<file path="config.mk">
export PLATFORM = ihp-sg13g2
export DESIGN_NAME = skipring_sched
export DESIGN_NICKNAME = d
export VERILOG_FILES = /design/src/rtl/skipring_sched.sv
export SDC_FILE = /design/constraint.sdc
export NUM_CORES = 1
export LEC_CHECK = 0
export BUFFER_PORTS_ARGS = -buffer_cell sg13g2_buf_4
export CAP_MARGIN = 10
export CORE_UTILIZATION = 60
export DETAILED_ROUTE_END_ITERATION = 6
export PLACE_DENSITY = 0.8
export SLEW_MARGIN = 10
export SYNTH_ARGS = -nofsm -noshare
export SYNTH_HDL_FRONTEND = slang
export SYNTH_SLANG_ARGS = --single-unit
</file>
<file path="constraint.sdc">
create_clock -name iCLK -period 2.6 [get_ports iCLK]
set_input_delay 0.13 -clock iCLK [delete_from_list [all_inputs] [get_ports iCLK]]
set_output_delay 0.13 -clock iCLK [all_outputs]
set_load 0.02 [all_outputs]
</file>
<file path="src/rtl/skipring_sched.sv">
// Pattern scheduler for one skipring: plays a table of MASK patterns, each held
// for a programmable number of ring revolutions, with one-shot or looped playback.
//
// state | meaning
// IDLE  | ring disabled, waiting for START
// LOAD  | ring RST asserted for one cycle, first entry fetched
// RUN   | ring enabled, stepping entries on revolution boundaries
module skipring_sched #(
  parameter int             LEN    = 16,
  parameter int             AW     = 3,
  parameter int             RW     = 8,
  parameter logic [LEN-1:0] defSEL = LEN'(1)
) (
  input  logic           iCLK,
  input  logic           nRST,
  input  logic           START,
  input  logic           STOP,
  input  logic           LOOP,
  input  logic [AW:0]    NUM,
  input  logic           WR_EN,
  input  logic [AW-1:0]  WR_ADDR,
  input  logic [LEN-1:0] WR_MASK,
  input  logic [RW-1:0]  WR_REPS,
  input  logic           B0,
  output logic           E,
  output logic           LOAD,
  output logic [LEN-1:0] rSEL,
  output logic [LEN-1:0] MASK,
  output logic [AW-1:0]  IDX,
  output logic           BUSY,
  output logic           DONE
);

  localparam int DEPTH = 2**AW;

  typedef enum logic [1:0] {S_IDLE, S_LOAD, S_RUN} state_t;

  state_t         state_q;
  logic [LEN-1:0] mask_mem [DEPTH];
  logic [RW-1:0]  reps_mem [DEPTH];

  logic [RW-1:0]  rep_q;
  logic           b0_q;
  logic           stop_pend_q;
  logic           loop_q;
  logic [AW:0]    num_q;
  logic           e_q, load_q, busy_q, done_q;
  logic [LEN-1:0] mask_q;
  logic [AW-1:0]  idx_q;

  logic           wrap;
  logic [RW-1:0]  reps_cur;
  logic [RW-1:0]  rep_last;
  logic [AW-1:0]  idx_nxt;
  logic           last_entry;
  logic [AW:0]    num_d;

  always_ff @(posedge iCLK) begin
    if (WR_EN) begin
      mask_mem[WR_ADDR] <= WR_MASK;
      reps_mem[WR_ADDR] <= WR_REPS;
    end
  end

  // b0_q is forced high through LOAD so the start position is not a wrap
  assign wrap       = B0 & ~b0_q;
  assign reps_cur   = reps_mem[idx_q];
  assign rep_last   = (reps_cur == '0) ? '0 : reps_cur - RW'(1);
  assign idx_nxt    = idx_q + AW'(1);
  assign last_entry = ({1'b0, idx_q} == (num_q - (AW+1)'(1)));
  assign num_d      = (NUM > (AW+1)'(DEPTH)) ? (AW+1)'(DEPTH) : NUM;

  always_ff @(posedge iCLK or negedge nRST) begin
    if (!nRST) begin
      state_q     <= S_IDLE;
      rep_q       <= '0;
      b0_q        <= 1'b0;
      stop_pend_q <= 1'b0;
      loop_q      <= 1'b0;
      num_q       <= '0;
      e_q         <= 1'b0;
      load_q      <= 1'b0;
      busy_q      <= 1'b0;
      done_q      <= 1'b0;
      mask_q      <= '0;
      idx_q       <= '0;
    end else begin
      done_q <= 1'b0;
      b0_q   <= B0;
      case (state_q)
        S_IDLE: begin
          stop_pend_q <= 1'b0;
          if (START) begin
            if (NUM == '0) begin
              done_q <= 1'b1;
            end else begin
              state_q <= S_LOAD;
              load_q  <= 1'b1;
              busy_q  <= 1'b1;
              num_q   <= num_d;
              loop_q  <= LOOP;
            end
          end
        end
        S_LOAD: begin
          b0_q        <= 1'b1;
          load_q      <= 1'b0;
          e_q         <= 1'b1;
          mask_q      <= mask_mem[0];
          idx_q       <= '0;
          rep_q       <= '0;
          stop_pend_q <= STOP;
          state_q     <= S_RUN;
        end
        S_RUN: begin
          if (wrap) begin
            if (stop_pend_q) begin
              state_q     <= S_IDLE;
              e_q         <= 1'b0;
              busy_q      <= 1'b0;
              done_q      <= 1'b1;
              stop_pend_q <= 1'b0;
            end else if (rep_q < rep_last) begin
              rep_q       <= rep_q + RW'(1);
              stop_pend_q <= STOP;
            end else begin
              rep_q       <= '0;
              stop_pend_q <= STOP;
              if (!last_entry) begin
                idx_q  <= idx_nxt;
                mask_q <= mask_mem[idx_nxt];
              end else if (loop_q) begin
                idx_q  <= '0;
                mask_q <= mask_mem[0];
              end else begin
                state_q     <= S_IDLE;
                e_q         <= 1'b0;
                busy_q      <= 1'b0;
                done_q      <= 1'b1;
                stop_pend_q <= 1'b0;
              end
            end
          end else if (STOP) begin
            stop_pend_q <= 1'b1;
          end
        end
        default: state_q <= S_IDLE;
      endcase
    end
  end

  assign E    = e_q;
  assign LOAD = load_q;
  assign rSEL = defSEL;
  assign MASK = mask_q;
  assign IDX  = idx_q;
  assign BUSY = busy_q;
  assign DONE = done_q;

endmodule

</file>
==> impl_metrics.env, run 1 <==
export IMPL_start_kind="register"
export IMPL_clk_pin_slew_worst_paths_ns=0.02
export IMPL_max_slew_margin_pct=73.2
export IMPL_yosysTopAreaCellShare_pct=54.9
export IMPL_area_growth_pct=18.2
export IMPL_syn_area_um2=20700
export IMPL_place_area_um2=22700
export IMPL_power_mw=12.4
export IMPL_crit_chain="buf_2, buf_2, mux2_1, o21ai_1, nand2_2, a221oi_1, o21ai_1, nor4_2, or4_1, nor2b_2, a221oi_1, a21o_2, buf_4, mux2_1"
export IMPL_max_stage_delay_ns=0.24
export IMPL_drive_gt1_share_pct=10.7
export IMPL_required_ns=2.76
export IMPL_grt_pass1_wl_mm=54.8
export IMPL_htree_levels=3
export IMPL_drv_cap=0
export IMPL_drt_pass1_iter_count=4
export IMPL_yosysTopAreaCell="dfrbpq_1"
export IMPL_max_freq_mhz=412
export IMPL_synth_distinct_cells=42
export IMPL_synth_most_common_cell="dfrbpq_1"
export IMPL_wl_per_cell_um=29.2
export IMPL_wl_metal4_mm=1.01
export IMPL_track_usage_pct=9.65
export IMPL_power_density_nw_per_um2=507
export IMPL_setup_viol=0
export IMPL_final_area_um2=24500
export IMPL_placed_cells=1149
export IMPL_numClockSinks=232
export IMPL_metal3_length_mm=16.1
export IMPL_drv_fanout=0
export IMPL_grt_overflow=0
export IMPL_drtIter0Drc=338
export IMPL_core_area_um2=33600
export IMPL_chipWidth_um=221
export IMPL_syn_area_per_cell_um2=22.8
export IMPL_drtAntennaViolNets=0
export IMPL_fin_crit_ns=2.43
export IMPL_clock_root_buffer="buf_8"
export IMPL_cp_slowest_cell="dfrbpq_1"
export IMPL_finalClockSkew_ns=0.00613
export IMPL_critPathArrivalTime_ns=2.59
export IMPL_hold_path_class="in -> reg"
export IMPL_drc=0
export IMPL_cp_end_kind="register"
export IMPL_nFillCells=1363
export IMPL_grt_max_degree=9
export IMPL_routed_wl_mm=35.0
export IMPL_hpwl_mm=26.1
export IMPL_ir_worst_vdd_uv=5380
export IMPL_grt_pass1_vias=7825
export IMPL_rsz0062_at_grt="no"
export IMPL_ys_seq_area_share_pct=54.9
export IMPL_ys_ff_latch=232
export IMPL_die_h_um=221
export IMPL_vias=7171
export IMPL_nWellTaps=0
export IMPL_initial_core_util_pct=61.6
export IMPL_antenna_cells=0
export IMPL_max_clock_path_buffers=3
export IMPL_syn_instance_count=909
export IMPL_setup_ws_ns=0.175
export IMPL_portBuffers=60
export IMPL_synth_ff_type="dfrbpq_1"
export IMPL_tightest_slew_ns=0.673
export IMPL_instances_no_fill=1199
export IMPL_ios=77
export IMPL_nNetsFinal=1236
export IMPL_vias_per_cell=5.98
export IMPL_antenna_found_initial=0
export IMPL_finalCritPeriodShare_pct=93.3
export IMPL_rows=48
export IMPL_path_max_fanout=8
export IMPL_setup_tns_ns=0
export IMPL_power_leakage_nw=761
export IMPL_cts_buffers=38
export IMPL_hold_ws_ns=0.0447
export IMPL_ys_top_cells_by_area="dfrbpq_1, mux2_1, mux4_1"
export IMPL_wirelength_metal2_mm=17.8
export IMPL_dp_slack_ns=-0.0533
export IMPL_synth_common_cells="dfrbpq_1, mux2_1, buf_1"
export IMPL_clk_insertion_delay_late_ns=0.29
export IMPL_hold_viol_final=0
export IMPL_synth_warnings=1
export IMPL_status="finished, final reports clean"
export IMPL_cts_tree="done"
export IMPL_fin_util_pct=72.8
export IMPL_place_gp_congestion=0.482
export IMPL_slew_violations=0
export IMPL_die_area_um2=48700
export IMPL_path_class="reg -> reg"
-- cells by family after synthesis --
| kind of cell | count (synthesis) | synth area share, % |
|---|---|---|
| AO/OA/AOI/OAI | 94 | 4.67 |
| multiplexers | 262 | 26.3 |
| other | 2 | 0.0701 |
| XOR/XNOR | 10 | 0.701 |
| buffers and inverters | 124 | 5.24 |
| AND/OR/NAND/NOR | 185 | 8.11 |
| flip-flops | 232 | 54.9 |
-- final timing paths --
kind | start | end | slack, ns | depth (start not counted)
worst max register to register | IDX[0]$_DFFE_PN0P_ | MASK[3]$_DFFE_PN0P_ | 0.17 | 14
worst min register to register | LOAD$_DFFE_PN0P_ | LOAD$_DFFE_PN0P_ | 0.29 | 2
worst max-delay path | IDX[0]$_DFFE_PN0P_ | MASK[3]$_DFFE_PN0P_ | 0.17 | 14
max in group asynchronous | nRST | loop_q$_DFFE_PN0P_ | 1.60 | 4
worst min-delay path | START | LOAD$_DFFE_PN0P_ | 0.04 | 3
min in group asynchronous | nRST | rep_q[1]$_DFFE_PN0P_ | 0.40 | 2
-- worst max-delay path: cells and delay by family (launching register included) --
kind                   cells  cell delay, ns
and+or+nand+nor            4            0.46
buffers and inverters      3            0.44
AOI/OAI and AO/OA          5            0.82
muxes                      2            0.34
DFF                        1            0.24
-- cell usage in the layout (no fill, tap or decap), types with 3 or more instances in the layout --
| cell type | Yosys | final |
|---|---|---|
| dfrbpq_1 | 232 | 232 |
| mux2_1 | 227 | 227 |
| tiehi | 1 | 193 |
| buf_1 | 85 | 66 |
| buf_4 | 3 | 62 |
| nor2_1 | 50 | 50 |
| a21oi_1 | 48 | 48 |
| mux4_1 | 35 | 35 |
| buf_16 | 4 | 32 |
| inv_1 | 24 | 24 |
| nand2_1 | 19 | 19 |
| nand2b_1 | 17 | 17 |
| nor2b_1 | 17 | 17 |
| and2_1 | 17 | 17 |
| nor3_1 | 15 | 15 |
| tielo | 1 | 15 |
| a22oi_1 | 14 | 14 |
| o21ai_1 | 14 | 14 |
| or2_1 | 11 | 11 |
| buf_8 | 3 | 11 |
| a221oi_1 | 9 | 9 |
| xnor2_1 | 8 | 8 |
| nand3_1 | 8 | 8 |
| buf_2 | 3 | 8 |
| a21o_1 | 5 | 5 |
| nand4_1 | 4 | 4 |
| nand3b_1 | 4 | 4 |
| or4_1 | 4 | 4 |
| nor4_1 | 4 | 4 |
| nor3_2 | 3 | 3 |
| and4_1 | 3 | 3 |
| a21oi_2 | 3 | 3 |
| dlygate4sd3_1 | 0 | 3 |
-- cell type report --
cell class                 instances  area [µm²]  area share, %
sequential                       232       11400           46.4
multi-input combinational        551        8240           33.7
clock buffer                      41        1660           6.80
timing repair buffer             141        1550           6.32
tie                              208        1510           6.17
inverter                          26         145          0.593
-- sequential cells by signal (all words and copies together), names as in the netlist --
signal / cells
BUSY: 1
DONE: 1
E: 1
IDX: 3
LOAD: 1
MASK: 16
b0_q: 1
loop_q: 1
mask_mem: 128
num_q: 4
rep_q: 8
reps_mem: 64
state_q: 2
stop_pend_q: 1
-- repair_timing --
action,CTS,global route
setup buffers,2,4
gates resized for setup,0,4
pin swaps,1,1
hold buffers,1,2
endpoints found under the setup margin,14,16
hold endpoints to repair,1,4
-- where the power goes --
group / switching, mW / internal [mW] / total (mW)
Clock: 1.03 / 2.04 / 3.06
Combinational: 1.40 / 1.60 / 2.99
Sequential: 0.386 / 5.97 / 6.35
-- per-layer routing --
| metal | up-vias | share of wire [%] | GRT usage (%) |
|---|---|---|---|
| Metal4 | 0 | 2.9 | 0 |
| Metal2 | 3248 | 51 | 23.2 |
| Metal1 | 3806 | - | - |
| Metal5 | - | 0 | 0 |
| Metal3 | 117 | 46 | 16.1 |
Note: power is estimated with default switching activity, not from simulation.
==> run 2: changes to the inputs <==
- CTS_CLUSTER_DIAMETER: unset -> 50
- SETUP_SLACK_MARGIN: unset -> 0.4
==> run 2 against run 1 <==
Compared with the run above:
- die area unchanged
- highest routed layer is now Metal5
- critical path type unchanged
- first-iteration DRC count shrank 5.6%
- final area up 3.1%
- largest cell class unchanged
- cell count increased by 2.8%
- power increased by 7.2%
- wire length increased by 0.83%
- sequential cell count did not move
- global-route usage rose by 0.074 points
- clock-buffer cell count up 13
- worst setup slack better by 0.15 ns
- sequential power hardly changed
==> impl_metrics.env, run 2 (synthesis results as in run 1) <==
export IMPL_p_sw_share_pct=22.4
export IMPL_vias=7214
export IMPL_routed_wl_mm=35.3
export IMPL_hold_path_class="in -> reg"
export IMPL_power_density_nw_per_um2=527
export IMPL_hpwl_mm=26.3
export IMPL_ios=77
export IMPL_setup_viol=0
export IMPL_core_area_um2=33600
export IMPL_nWellTaps=0
export IMPL_crit_chain="buf_2, mux2_1, mux2_1, or2_1, a21o_1, a221oi_1, buf_2, a21oi_2, or4_1, o21ai_1, a221oi_1, a21o_2, buf_8, mux2_1"
export IMPL_status="finished, final reports clean"
export IMPL_drive_gt1_share_pct=13.1
export IMPL_nFillCells=1306
export IMPL_antenna_found_initial=0
export IMPL_chipWidth_um=221
export IMPL_path_max_fanout=7
export IMPL_vias_per_cell=5.85
export IMPL_p_comb_share_pct=23.3
export IMPL_rows=48
export IMPL_slew_violations=0
export IMPL_drv_cap=0
export IMPL_grt_pass1_wl_mm=55.4
export IMPL_tightest_slew_ns=0.549
export IMPL_largest_reg_flops=128
export IMPL_final_cell_mix="dfrbpq_1, mux2_1, tiehi"
export IMPL_wl_per_cell_um=28.6
export IMPL_instances_no_fill=1233
export IMPL_rsz0062_at_grt="yes"
export IMPL_htree_levels=3
export IMPL_internal_power_mw=10.3
export IMPL_rr_worst_depth=14
export IMPL_final_common_cell="dfrbpq_1"
export IMPL_critPathArrivalTime_ns=2.45
export IMPL_max_stage_delay_ns=0.24
export IMPL_crit_top_cell="mux2_1"
export IMPL_path_class="reg -> reg"
export IMPL_portBuffers=60
export IMPL_drc=0
export IMPL_place_gp_congestion=0.470
export IMPL_cp_end_kind="register"
export IMPL_drtIter0Drc=319
export IMPL_die_h_um=221
export IMPL_setup_tns_ns=0
export IMPL_cp_slowest_cell="dfrbpq_2"
export IMPL_numClockSinks=232
export IMPL_drt_pass1_iter_count=4
export IMPL_fin_crit_ns=2.28
export IMPL_cts_buffers=42
export IMPL_power_mw=13.3
export IMPL_power_leakage_nw=732
export IMPL_clk_pin_slew_worst_paths_ns=0.03
export IMPL_finalClockSkew_ns=0.00488
export IMPL_start_kind="register"
export IMPL_top_register="mask_mem"
export IMPL_clk_insertion_delay_late_ns=0.30
export IMPL_drtAntennaViolNets=0
export IMPL_ir_worst_vdd_uv=12000
export IMPL_antenna_cells=0
export IMPL_grt_pass1_vias=7931
export IMPL_area_growth_pct=21.8
export IMPL_max_slew_margin_pct=78.1
export IMPL_max_freq_mhz=439
export IMPL_holdPathStages=2
export IMPL_fin_util_pct=75.1
export IMPL_initial_core_util_pct=61.6
export IMPL_nNetsFinal=1253
export IMPL_p_seq_share_pct=47.8
export IMPL_cts_tree="done"
export IMPL_max_clock_path_buffers=3
export IMPL_grt_max_degree=9
export IMPL_track_usage_pct=9.72
export IMPL_pwr_share_clk_pct=28.9
export IMPL_required_ns=2.78
export IMPL_drv_fanout=0
export IMPL_finalCritPeriodShare_pct=87.5
export IMPL_grt_overflow=0
export IMPL_placed_cells=1155
export IMPL_hold_viol_final=0
export IMPL_switchingPower_mw=2.98
export IMPL_clock_root_buffer="buf_8"
export IMPL_die_area_um2=48700
[run 2: path summary, 6_finish.rpt]
| kind | slack [ns] | startpoint | endpoint |
|---|---|---|---|
| setup / recovery | 0.32 | IDX[0]$_DFFE_PN0P_ | MASK[3]$_DFFE_PN0P_ |
| setup reg to reg | 0.32 | IDX[0]$_DFFE_PN0P_ | MASK[3]$_DFFE_PN0P_ |
| max in group asynchronous | 2.03 | nRST | num_q[1]$_DFFE_PN0P_ |
| hold reg to reg | 0.30 | LOAD$_DFFE_PN0P_ | LOAD$_DFFE_PN0P_ |
| hold / removal | 0.04 | LOOP | loop_q$_DFFE_PN0P_ |
| min in group asynchronous | 0.08 | nRST | MASK[14]$_DFFE_PN0P_ |
[run 2: critical path, delay by kind of cell, from the launching register on]
| kind | cells | cell delay (ns) |
|---|---|---|
| AO/OA/AOI/OAI | 6 | 0.72 |
| flip-flops | 1 | 0.24 |
| buffers and inverters | 3 | 0.40 |
| multiplexers | 3 | 0.43 |
| AND/OR/NAND/NOR | 2 | 0.37 |
[run 2: per-stage QoR]
stage               hold WS [ns]  worst slack (ns)  instance area [µm²]
global placement           0.286             0.103                22800
floorplan                  0.227             0.459                22200
finish                    0.0395             0.324                25200
CTS                      0.00198             0.376                25200
detailed placement         0.287            0.0169                22800
global route             0.00807             0.207                25200
[run 2: power groups by stage]
stage | logic, mW | clock network, mW | registers [mW]
final | 3.10 | 3.85 | 6.36
after global routing | 3.37 | 3.99 | 6.44
after CTS | 3.08 | 3.86 | 6.37
after detailed placement | 2.96 | 0 | 6.40
after global placement | 2.90 | 0 | 6.38
after floorplan | 2.28 | 0 | 6.29
[run 2: final cells by class]
type | instances | area [µm²] | share of cell area [%]
Clock buffer | 54 | 2190 | 8.67
Inverter | 26 | 145 | 0.575
Multi-Input combinational cell | 551 | 8270 | 32.8
Tie cell | 208 | 1510 | 5.98
Clock inverter | 8 | 52.6 | 0.209
Timing Repair Buffer | 154 | 1700 | 6.74
Sequential cell | 232 | 11400 | 45.1
[run 2: what timing repair did]
item                       CTS  global route
setup buffers               13             1
setup endpoints to repair   30            30
hold buffers                 1             1
hold endpoints to repair     1             1
pin swaps                   10             3
resized for setup           16             3
[run 2: per-layer routing]
metal	routed length [µm]	vias up	track usage, %
Metal5	13	-	0
Metal2	18900	3255	23.8
Metal1	-	3856	-
Metal4	463	2	0
Metal3	15900	101	15.9
==> run 3: changes to the inputs <==
- CELL_PAD_IN_SITES_DETAIL_PLACEMENT: unset -> 0
- CELL_PAD_IN_SITES_GLOBAL_PLACEMENT: unset -> 1
- CORE_UTILIZATION: 60 -> 51
- PLACE_DENSITY: 0.8 -> 0.84
==> run 3 against run 2 <==
Compared with the run above:
- wire length up 2.7%
- die area rose by 15%
- maximum frequency up 1.5%
- worst hold slack worse by 0.012 ns
- critical path depth is the same
- critical path type unchanged
- sequential cell count is the same
- cell count is 2.0% higher
==> impl_metrics.env, run 3 (synthesis results as in run 1) <==
export IMPL_status="finished, final reports clean"
export IMPL_numClockSinks=232
export IMPL_core_area_um2=39500
export IMPL_tightest_slew_ns=0.605
export IMPL_wl_per_cell_um=28.8
export IMPL_portBuffers=60
export IMPL_nWellTaps=0
export IMPL_grt_pass1_vias=8001
export IMPL_drv_fanout=0
export IMPL_cp_end_kind="register"
export IMPL_drive_gt1_share_pct=14.5
export IMPL_vias=7243
export IMPL_dp_slack_ns=0.177
export IMPL_max_slew_margin_pct=75.9
export IMPL_cts_buffers=44
export IMPL_cts_tree="done"
export IMPL_finalClockSkew_ns=0.0100
export IMPL_power_density_nw_per_um2=527
export IMPL_ios=77
export IMPL_instances_no_fill=1258
export IMPL_grt_max_degree=9
export IMPL_routed_wl_mm=36.2
export IMPL_largest_reg_flops=128
export IMPL_clk_pin_slew_worst_paths_ns=0.03
export IMPL_drtIter0Drc=310
export IMPL_setup_tns_ns=0
export IMPL_hold_end="loop_q$_DFFE_PN0P_"
export IMPL_hold_ws_ns=0.0278
export IMPL_ir_worst_vdd_uv=7910
export IMPL_max_clock_path_buffers=3
export IMPL_worst_hold_startpoint="LOOP"
export IMPL_final_cell_mix="dfrbpq_1, mux2_1, tiehi"
export IMPL_power_mw=13.5
export IMPL_slew_violations=0
export IMPL_chipWidth_um=237
export IMPL_clock_root_buffer="buf_8"
export IMPL_fin_crit_ns=2.24
export IMPL_holdPathStages=2
export IMPL_place_gp_congestion=0.476
export IMPL_hold_viol_final=0
export IMPL_area_growth_pct=23.3
export IMPL_drt_pass1_iter_count=4
export IMPL_antenna_cells=0
export IMPL_final_common_cell="dfrbpq_1"
export IMPL_path_class="reg -> reg"
export IMPL_reg2reg_to="MASK[1]$_DFFE_PN0P_"
export IMPL_finalCritPeriodShare_pct=86.2
export IMPL_grt_overflow=0
export IMPL_drtAntennaViolNets=0
export IMPL_start_kind="register"
export IMPL_hold_path_class="in -> reg"
export IMPL_setup_viol=0
export IMPL_nNetsFinal=1270
export IMPL_cp_slowest_cell="dfrbpq_2"
export IMPL_timing_rr_start="IDX[0]$_DFFE_PN0P_"
export IMPL_antenna_found_initial=0
export IMPL_setup_ws_ns=0.359
export IMPL_grt_pass1_wl_mm=56.3
export IMPL_crit_top_cell="a221oi_1"
export IMPL_die_area_um2=55900
export IMPL_critPathArrivalTime_ns=2.42
export IMPL_rsz0062_at_grt="yes"
export IMPL_placed_cells=1156
export IMPL_r2r_slack_ns=0.36
export IMPL_initial_core_util_pct=52.4
export IMPL_rr_worst_depth=14
export IMPL_vias_per_cell=5.76
export IMPL_track_usage_pct=8.63
export IMPL_top_register="mask_mem"
export IMPL_power_leakage_nw=1080
export IMPL_max_stage_delay_ns=0.23
export IMPL_die_h_um=237
export IMPL_max_freq_mhz=446
export IMPL_drv_cap=0
export IMPL_path_max_fanout=8
export IMPL_crit_chain="buf_8, buf_16, mux2_1, nor3_1, nor3_2, a221oi_1, o21ai_1, buf_2, a221oi_1, o21ai_1, a221oi_1, a21o_2, buf_8, mux2_1"
export IMPL_clk_insertion_delay_late_ns=0.30
export IMPL_rows=52
export IMPL_htree_levels=3
export IMPL_drc=0
export IMPL_hpwl_mm=26.4
export IMPL_required_ns=2.78
run 3: cell count changes in the layout (fill, tap and decap cells not counted), moves of 3 or more:
cell	change
buf_1	+14
nor2_1	-6
nor2_2	+6
buf_8	+5
inv_1	+5
a21oi_1	-3
a21oi_2	+3
inv_2	+3
run 3: power by group:
| part | internal (mW) | total (mW) | switching [mW] |
|---|---|---|---|
| Combinational | 1.76 | 3.20 | 1.44 |
| Sequential | 5.97 | 6.35 | 0.383 |
| Clock | 2.70 | 3.91 | 1.21 |
run 3: critical path: cells and delay by family, from the launching register on:
family / cells / cell delay [ns]
compound gates: 6 / 0.96
buf+inv: 4 / 0.41
flops: 1 / 0.23
mux: 2 / 0.30
simple gates: 2 / 0.22
run 3: layout make-up:
type	count	area [µm²]
Clock buffer	55	2190
Clock inverter	17	112
Fill cell	1809	14000
Inverter	26	145
Multi-Input combinational cell	551	8330
Sequential cell	232	11400
Tie cell	208	1510
Timing Repair Buffer	169	1880
run 3: how the worst max path moves through the flow:
stage / to / from / cells after the start / slack, ns
after detailed placement: MASK[5]$_DFFE_PN0P_ / IDX[0]$_DFFE_PN0P_ / 12 / 0.18
after CTS: IDX[0]$_DFFE_PN0P_ / IDX[0]$_DFFE_PN0P_ / 14 / 0.40
after global placement: MASK[4]$_DFFE_PN0P_ / IDX[0]$_DFFE_PN0P_ / 15 / 0.20
after floorplan: IDX[0]$_DFFE_PN0P_ / IDX[0]$_DFFE_PN0P_ / 15 / 0.46
after global routing: IDX[2]$_DFFE_PN0P_ / IDX[0]$_DFFE_PN0P_ / 15 / 0.19
final: MASK[1]$_DFFE_PN0P_ / IDX[0]$_DFFE_PN0P_ / 14 / 0.36
run 3: layer usage:
metal	global-route usage [%]	up-vias	routed length [µm]
Metal5	0	-	0
Metal4	0.00775	0	559
Metal3	14.8	81	17000
Metal2	20.2	3262	18700
Metal1	-	3900	-
run 3: through the flow:
stage          util (%)  instance area [µm²]
2_1_floorplan         -                22200
3_3_place_gp       57.7                22800
3_5_place_dp       57.7                22800
4_1_cts            64.2                25400
5_1_grt            64.6                25500
6_report           64.6                25500
run 3: what timing repair did:
item                                   in CTS  in global routing
cloned                                      0                  0
endpoints found under the hold margin       2                  0
pin swaps                                  12                 24
setup endpoints to repair                  27                 32
gates resized for setup                    19                 18
hold buffers                                2                  0
setup buffers                              17                 11
